--- config.mk ---
export PLATFORM = ihp-sg13g2
export DESIGN_NAME = text_cursor_ctrl
export DESIGN_NICKNAME = d
export VERILOG_FILES = /design/src/rtl/text_pkg.sv /design/src/rtl/clear_sweeper.sv /design/src/rtl/text_cursor_ctrl.sv
export SDC_FILE = /design/constraint.sdc
export NUM_CORES = 1
export LEC_CHECK = 0
export ABC_AREA = 1
export BUFFER_PORTS_ARGS = -buffer_cell sg13g2_buf_1
export CORE_MARGIN = 25
export CORE_UTILIZATION = 55
export DETAILED_ROUTE_END_ITERATION = 8
export GPL_ROUTABILITY_DRIVEN = 0
export GPL_TIMING_DRIVEN = 0
export HOLD_SLACK_MARGIN = 0.15
export PLACE_DENSITY = 0.88
export SLEW_MARGIN = 0
export SYNTH_ARGS = -nofsm -noshare
export SYNTH_HDL_FRONTEND = slang
export SYNTH_SLANG_ARGS = --single-unit
--- constraint.sdc ---
create_clock -name clk -period 1.3 [get_ports clk]
set_input_delay 0 -clock clk [delete_from_list [all_inputs] [get_ports clk]]
set_output_delay 0 -clock clk [all_outputs]
set_load 0.05 [all_outputs]
--- src/rtl/text_pkg.sv ---
// Shared constants and types for the text cursor write controller.
package text_pkg;

    // Default screen geometry
    localparam int COLS  = 32;
    localparam int ROWS  = 4;
    localparam int COL_W = 5;
    localparam int ROW_W = 2;

    // ASCII codes interpreted by the controller
    localparam logic [7:0] ASCII_BS    = 8'h08;
    localparam logic [7:0] ASCII_LF    = 8'h0A;
    localparam logic [7:0] ASCII_FF    = 8'h0C;
    localparam logic [7:0] ASCII_CR    = 8'h0D;
    localparam logic [7:0] ASCII_SPACE = 8'h20;
    localparam logic [7:0] PRINT_LO    = 8'h20;
    localparam logic [7:0] PRINT_HI    = 8'h7E;

    // Controller states: IDLE accepts bytes, CLEAR sweeps the screen
    typedef enum logic {
        ST_IDLE  = 1'b0,
        ST_CLEAR = 1'b1
    } state_t;

    function automatic logic is_printable(input logic [7:0] b);
        return (b >= PRINT_LO) && (b <= PRINT_HI);
    endfunction

endpackage

--- src/rtl/clear_sweeper.sv ---
// Row-major cell counter used to blank the whole screen, one cell per step.
// Cell 0 is written by the parent on the start edge, so start preloads 1.
module clear_sweeper #(
    parameter int ROW_W = 2,
    parameter int COL_W = 5
) (
    input  logic             clk,
    input  logic             reset,
    input  logic             start,
    input  logic             step,
    output logic [ROW_W-1:0] row,
    output logic [COL_W-1:0] col,
    output logic             done
);
    localparam int CNT_W = ROW_W + COL_W;

    logic [CNT_W-1:0] cnt;

    // Counter advances per step; done flags once the last cell has been issued
    always_ff @(posedge clk or negedge reset) begin
        if (!reset) begin
            cnt  <= '0;
            done <= 1'b1;
        end else if (start) begin
            cnt  <= CNT_W'(1);
            done <= 1'b0;
        end else if (step) begin
            cnt <= cnt + CNT_W'(1);
            if (&cnt)
                done <= 1'b1;
        end
    end

    assign {row, col} = cnt;

endmodule

--- src/rtl/text_cursor_ctrl.sv ---
// Terminal-style write controller: decodes UART bytes into text RAM writes,
// tracks the cursor and runs a full-screen clear on form feed.
module text_cursor_ctrl
    import text_pkg::*;
#(
    parameter int COLS  = 32,
    parameter int ROWS  = 4,
    parameter int COL_W = $clog2(COLS),
    parameter int ROW_W = $clog2(ROWS)
) (
    input  logic             clk,
    input  logic             reset,
    input  logic [7:0]       rx_data,
    input  logic             rx_valid,
    output logic             rx_ready,
    output logic             we,
    output logic [ROW_W-1:0] w_row,
    output logic [COL_W-1:0] w_col,
    output logic [7:0]       w_data,
    output logic [ROW_W-1:0] cur_row,
    output logic [COL_W-1:0] cur_col,
    output logic             dropped
);

    state_t           state, state_d;
    logic             rx_ready_d, we_d, dropped_d;
    logic [ROW_W-1:0] w_row_d, cur_row_d;
    logic [COL_W-1:0] w_col_d, cur_col_d;
    logic [7:0]       w_data_d;

    logic             sweep_start, sweep_step, sweep_done;
    logic [ROW_W-1:0] sweep_row;
    logic [COL_W-1:0] sweep_col;
    logic             accept;

    assign accept = rx_valid && rx_ready;

    clear_sweeper #(
        .ROW_W (ROW_W),
        .COL_W (COL_W)
    ) u_sweep (
        .clk   (clk),
        .reset (reset),
        .start (sweep_start),
        .step  (sweep_step),
        .row   (sweep_row),
        .col   (sweep_col),
        .done  (sweep_done)
    );

    // State and all outputs are registered; the comb block computes their next values
    always_ff @(posedge clk or negedge reset) begin
        if (!reset) begin
            state    <= ST_IDLE;
            rx_ready <= 1'b1;
            we       <= 1'b0;
            w_row    <= '0;
            w_col    <= '0;
            w_data   <= '0;
            cur_row  <= '0;
            cur_col  <= '0;
            dropped  <= 1'b0;
        end else begin
            state    <= state_d;
            rx_ready <= rx_ready_d;
            we       <= we_d;
            w_row    <= w_row_d;
            w_col    <= w_col_d;
            w_data   <= w_data_d;
            cur_row  <= cur_row_d;
            cur_col  <= cur_col_d;
            dropped  <= dropped_d;
        end
    end

    // Byte decode, cursor arithmetic and clear sequencing
    always_comb begin
        state_d     = state;
        rx_ready_d  = rx_ready;
        we_d        = 1'b0;
        w_row_d     = w_row;
        w_col_d     = w_col;
        w_data_d    = w_data;
        cur_row_d   = cur_row;
        cur_col_d   = cur_col;
        dropped_d   = dropped | (rx_valid & ~rx_ready);
        sweep_start = 1'b0;
        sweep_step  = 1'b0;

        case (state)
            ST_IDLE: begin
                if (accept) begin
                    if (is_printable(rx_data)) begin
                        we_d     = 1'b1;
                        w_row_d  = cur_row;
                        w_col_d  = cur_col;
                        w_data_d = rx_data;
                        // Treating {row,col} as one index gives col wrap into next row for free
                        {cur_row_d, cur_col_d} = {cur_row, cur_col} + (ROW_W + COL_W)'(1);
                    end else if (rx_data == ASCII_LF || rx_data == ASCII_CR) begin
                        cur_row_d = cur_row + ROW_W'(1);
                        cur_col_d = '0;
                    end else if (rx_data == ASCII_BS) begin
                        // Home position has nothing behind it: no erase, no move
                        if (cur_row != '0 || cur_col != '0) begin
                            {cur_row_d, cur_col_d} = {cur_row, cur_col} - (ROW_W + COL_W)'(1);
                            we_d     = 1'b1;
                            w_row_d  = cur_row_d;
                            w_col_d  = cur_col_d;
                            w_data_d = ASCII_SPACE;
                        end
                    end else if (rx_data == ASCII_FF) begin
                        // First sweep write (cell 0) goes out on this edge
                        state_d     = ST_CLEAR;
                        rx_ready_d  = 1'b0;
                        we_d        = 1'b1;
                        w_row_d     = '0;
                        w_col_d     = '0;
                        w_data_d    = ASCII_SPACE;
                        sweep_start = 1'b1;
                    end
                end
            end
            ST_CLEAR: begin
                if (sweep_done) begin
                    state_d    = ST_IDLE;
                    rx_ready_d = 1'b1;
                    cur_row_d  = '0;
                    cur_col_d  = '0;
                end else begin
                    we_d       = 1'b1;
                    w_row_d    = sweep_row;
                    w_col_d    = sweep_col;
                    w_data_d   = ASCII_SPACE;
                    sweep_step = 1'b1;
                end
            end
            default: state_d = ST_IDLE;
        endcase
    end

endmodule

Word level (Yosys, flattened, before mapping)
Index checks and enable logic that the tools add are counted.
{"block": "totals", "reg_bits": 34, "in_bits": 11, "output_inout_bits": 25, "wordCells": 113}
{"block": "classes", "n_addsub": 4, "order_cmp": 2, "n_eq_ne": 16, "mux": 63, "n_bitwise": 4, "reduce_logical": 13}
{"operator": "$mux 5", "count": 12}
{"operator": "$mux 8", "count": 7}
{"operator": "$eq 8x4->1 const B", "count": 4}
{"operator": "$mux 2", "count": 12}
{"operator": "$mux 1", "count": 22}
{"operator": "$pmux 5 s2", "count": 2}
{"operator": "$ne 4x4->1 const B", "count": 4}
{"operator": "$pmux 8 s2", "count": 1}
{"operator": "$add 7x1->7 const B", "count": 2}
{"operator": "$mux 7", "count": 2}
{"operator": "$ne 2x2->1 const B", "count": 6}
{"operator": "$ge 8x6->1 const B", "count": 1}
{"operator": "$le 8x7->1 const B", "count": 1}
{"operator": "$pmux 2 s2", "count": 2}
{"operator": "$reduce_and 7->1", "count": 1}
{"operator": "$sub 7x1->7 const B", "count": 1}
{"operator": "$pmux 1 s2", "count": 3}
{"operator": "$reduce_and 6->1", "count": 1}
{"operator": "$reduce_bool 2->1", "count": 3}
{"operator": "$reduce_and 5->1", "count": 1}
{"operator": "$reduce_bool 5->1", "count": 1}
{"operator": "$reduce_and 4->1", "count": 1}
{"operator": "$ne 3x3->1 const B", "count": 1}
{"operator": "$add 2x1->2 const B", "count": 1}
{"operator": "other kinds (7)", "count": 10}

Longest topological paths before layout
{"block": "logic_depth", "depth_word": 9, "depth_mapped": 11, "depth_no_buf": 11}

Modules after synthesis
From an unflattened synthesis, not the netlist that was laid out.
{"block": "unflattened", "hier_cells": 265, "hier_area_um2": 3554.3}
{"mod": "text_cursor_ctrl", "n_inst": 1, "cells_each": 217, "area_each_um2": 2850.3, "seq_area_each_um2": 1224.7}
{"mod": "clear_sweeper", "n_inst": 1, "cells_each": 48, "area_each_um2": 704.0, "seq_area_each_um2": 391.9}

Least setup slack after synthesis
No wires, ideal clock.
{"block": "synth_timing", "path_type": "reg-to-reg", "from": "reg cur_col[1]", "to": "reg cur_row[1]", "setup_time_ns": 0.118, "t_arrival_ns": 1.152, "required_ns": 1.182, "slack_ns": 0.030, "path_stages_with_launch": 9, "n_path_buf": 0, "synth_period_minus_slack_ns": 1.270, "cell_sequence": "dfrbpq_1 nand2_1 nor3_1 nand2_1 nor3_1 nor3_1 nor2b_1 nand3_1 nand2_1"}
{"block": "synth_via", "elab_chain_cells": 7, "word_cells_on_any_way": 12, "classes_between": "add/sub (2); eq/ne (1); mux (6); reduce/logical (3)"}
{"item": "start: declaration", "line_no": "text_cursor_ctrl.sv:21", "text": "output logic [COL_W-1:0] cur_col,"}
{"item": "start signal: assignment", "line_no": "text_cursor_ctrl.sv:71", "text": "cur_col <= cur_col_d;"}
{"item": "$sub 7x1->7", "line_no": "text_cursor_ctrl.sv:106", "text": "{cur_row_d, cur_col_d} = {cur_row, cur_col} - (ROW_W + COL_W)'(1);"}
{"item": "$mux 2", "line_no": "text_cursor_ctrl.sv:105", "text": "if (cur_row != '0 || cur_col != '0) begin"}
{"item": "$mux 2", "line_no": "text_cursor_ctrl.sv:103", "text": "end else if (rx_data == ASCII_BS) begin"}
{"item": "$mux 2", "line_no": "text_cursor_ctrl.sv:100", "text": "end else if (rx_data == ASCII_LF || rx_data == ASCII_CR) begin"}
{"item": "$mux 2", "line_no": "text_cursor_ctrl.sv:93", "text": "if (is_printable(rx_data)) begin"}
{"item": "$mux 2", "line_no": "text_cursor_ctrl.sv:92", "text": "if (accept) begin"}
{"item": "$pmux 2 s2", "line_no": "text_cursor_ctrl.sv:90", "text": "case (state)"}
{"item": "end signal: assignment", "line_no": "text_cursor_ctrl.sv:70", "text": "cur_row <= cur_row_d;"}
{"item": "end: declaration", "line_no": "text_cursor_ctrl.sv:20", "text": "output logic [ROW_W-1:0] cur_row,"}
Several ways; a longest one is shown, not always the timed one. The select of a mux whose other input is x is not followed.
A chain may end at the register's enable or synchronous reset.

Worst setup path in the final report
Ends and elaborated chain as after synthesis.

==> results.sh <==
export IMPL_outcome="finished clean"
export IMPL_ys_warn_count=1
export IMPL_end_kind="register"
export IMPL_yosysSeqAreaShare_pct=46.0
export IMPL_port_buffers=34
export IMPL_crit_arrival_ns=1.36
export IMPL_vdd_ir_drop_max_uv=9430
export IMPL_synth_simple_gate_area_share_pct=28.8
export IMPL_avgViaCountPerCell=6.05
export IMPL_synth_seq_cells=33
export IMPL_placed_cells=300
export IMPL_grt_max_degree=9
export IMPL_dr_pass1_iters=4
export IMPL_grt_usage_pct=6.16
export IMPL_setup_tns_ns=0
export IMPL_worstHoldPathType="input port to register"
export IMPL_clk_pin_slew_ns=0.04
export IMPL_netlist_area_mm2=0.00352
export IMPL_hold_viol=0
export IMPL_cp_start_kind="register"
export IMPL_wl_per_cell_um=23.3
export IMPL_antenna_found_initial=0
export IMPL_diodes=0
export IMPL_vias=2039
export IMPL_maxSlewHeadroom_pct=87.8
export IMPL_critPathKind="register to register"
export IMPL_placed_area_mm2=0.00384
export IMPL_dp_hpwl_um=5460
export IMPL_clk_latency_ns=0.23
export IMPL_ff2ff_path_depth=10
export IMPL_path_max_fanout=5
export IMPL_max_freq_ghz=0.801
export IMPL_drv_fanout=0
export IMPL_startpoint="cur_col[1]$_DFFE_PN0P_"
export IMPL_syn_to_final_growth_pct=24.9
export IMPL_cts_buffers=9
export IMPL_grt_pass1_wl_um=12000
export IMPL_drive_above_1_share_pct=15.1
export IMPL_syn_avg_cell_area_um2=13.7
export IMPL_slew_violations=0
export IMPL_synth_top_area_share_pct=46.0
export IMPL_yosys_top_cells_area="dfrbpq_1, nand2_1, o21ai_1"
export IMPL_synth_area_mux_share_pct=0
export IMPL_synth_xor_area_share_pct=1.65
export IMPL_finalInstanceArea_mm2=0.00439
export IMPL_n_fill_cell=259
export IMPL_drt_iter0_drc=165
export IMPL_start_util_pct=58.8
export IMPL_reg2reg_to="cur_row[1]$_DFFE_PN0P_"
export IMPL_cts_htree_levels=3
export IMPL_route_final_wire_length_um=7850
export IMPL_p_per_area_mw_per_mm2=728
export IMPL_fin_crit_ns=1.25
export IMPL_grt_ovfl_total=0
export IMPL_clock_skew_ns=0.00426
export IMPL_p_leak_nw=131
export IMPL_drc=0
export IMPL_dieArea_mm2=0.0169
export IMPL_clockBufferDepth=2
export IMPL_rows=20
export IMPL_rr_startpoint="cur_col[1]$_DFFE_PN0P_"
export IMPL_cts_tree="done"
export IMPL_layout_commonest_cell="buf_1"
export IMPL_timing_hold_ws_ns=0.219
export IMPL_synth_compound_area_share_pct=15.1
export IMPL_synthCells=256
export IMPL_final_cells=337
export IMPL_synth_nets=267
export IMPL_die_h_um=130
export IMPL_clock_sinks=33
export IMPL_yosysUniqueCellTypes=27
export IMPL_clock_root_buffer="buf_4"
export IMPL_ioPinCount=36
export IMPL_yosysTopAreaCell="dfrbpq_1"
export IMPL_num_tap_cells=0
export IMPL_setup_viol=0
export IMPL_coreArea_mm2=0.00599
export IMPL_endpoint="cur_row[1]$_DFFE_PN0P_"
export IMPL_ant_nets=0
export IMPL_total_power_mw=3.20
export IMPL_fin_crit_sh_pct=96.1
export IMPL_synth_comb_area_leader="simple AND/OR/NAND/NOR gates"
export IMPL_cp_required_ns=1.41
export IMPL_worst_slew_pin_slew_ns=0.307
export IMPL_grt_pass1_vias=1922
export IMPL_nets=343
export IMPL_die_x_um=130
export IMPL_final_cell_mix="buf_1, nand2_1, o21ai_1"
export IMPL_r2r_setup_slack_ns=0.05
export IMPL_maxCapViolCount=0
-- what timing repair did --
action,in CTS,in global routing
setup endpoints to repair,17,14
hold buffers,12,0
pin swaps,1,8
hold endpoints to repair,11,0
setup buffers,2,7
resized for setup,5,22
-- cell usage after synthesis (all sizes together) --
cell    count
and3        1
buf         7
and2        1
nand3      11
nor2       26
inv        33
a21oi      15
a21o        2
xnor2       4
nand4       1
dfrbpq     33
nand3b      1
nor2b       8
tielo       1
or2         1
nor3       11
nand2      58
a22oi       4
o21ai      36
nand2b      2
-- stage by stage --
stage / setup slack [ns] / util (%)
2_1_floorplan: 0.0302 / -
3_5_place_dp: -0.161 / 64.1
6_report: 0.0508 / 73.4
3_3_place_gp: 0.0543 / 62.9
4_1_cts: -0.00178 / 70.6
5_1_grt: -0.0288 / 73.4
-- metal layers --
layer / vias to the layer above / wire, µm / GRT usage [%]
Metal5: - / 0 / 0
Metal4: 0 / 332 / 0
Metal3: 79 / 3460 / 10.0
Metal2: 945 / 4060 / 15.2
Metal1: 1015 / - / -
-- power breakdown --
group | switching [mW] | internal, mW
registers | 0.103 | 1.60
clock network | 0.266 | 0.270
logic | 0.648 | 0.315
total | 1.02 | 2.18
-- area by class of cell --
class                   count  area (µm²)  share of cell area, %
multi-input cells         182        1640                   37.3
flip-flops and latches     33        1620                   36.9
repair buffers             65         646                   14.7
plain buffers               7         123                   2.81
inverters                  33         191                   4.34
clock inverters             7        38.1                  0.867
clock buffers               9         131                   2.97
tie cells                   1        7.26                  0.165
-- sequential cells by signal, indices dropped and copies added (netlist names) --
name	count
u_sweep.cnt	7
w_data	7
cur_col	5
w_col	5
cur_row	2
w_row	2
dropped	1
rx_ready	1
state	1
u_sweep.done	1
we	1
-- how the worst min path moves through the flow --
| stage | cells after the start | end | startpoint |
|---|---|---|---|
| after floorplan | 0 | cur_col[0]$_DFFE_PN0P_ | reset |
| after global placement | 3 | w_data[1]$_DFFE_PN0P_ | rx_data[1] |
| after detailed placement | 3 | w_data[1]$_DFFE_PN0P_ | rx_data[1] |
| after CTS | 8 | rx_ready$_DFFE_PN1P_ | rx_data[7] |
| after global routing | 8 | rx_ready$_DFFE_PN1P_ | rx_data[7] |
| final | 8 | rx_ready$_DFFE_PN1P_ | rx_data[7] |
-- critical path: stages, from the launching register on --
cell      delay (ns)
dfrbpq_2        0.21
nor2_2          0.09
nand4_1         0.20
buf_2           0.14
nor2_1          0.09
nor2_1          0.06
nor2_1          0.10
nor3_1          0.06
nor2b_1         0.07
nand3_1         0.08
nand2_1         0.04
-- cells by family after synthesis --
logic type	Yosys count
and+or+nand+nor	121
AOI/OAI and AO/OA	57
buffers and inverters	40
DFF	33
xor gates and xnor gates	4
other	1
Power figures use the tool's default switching activity.
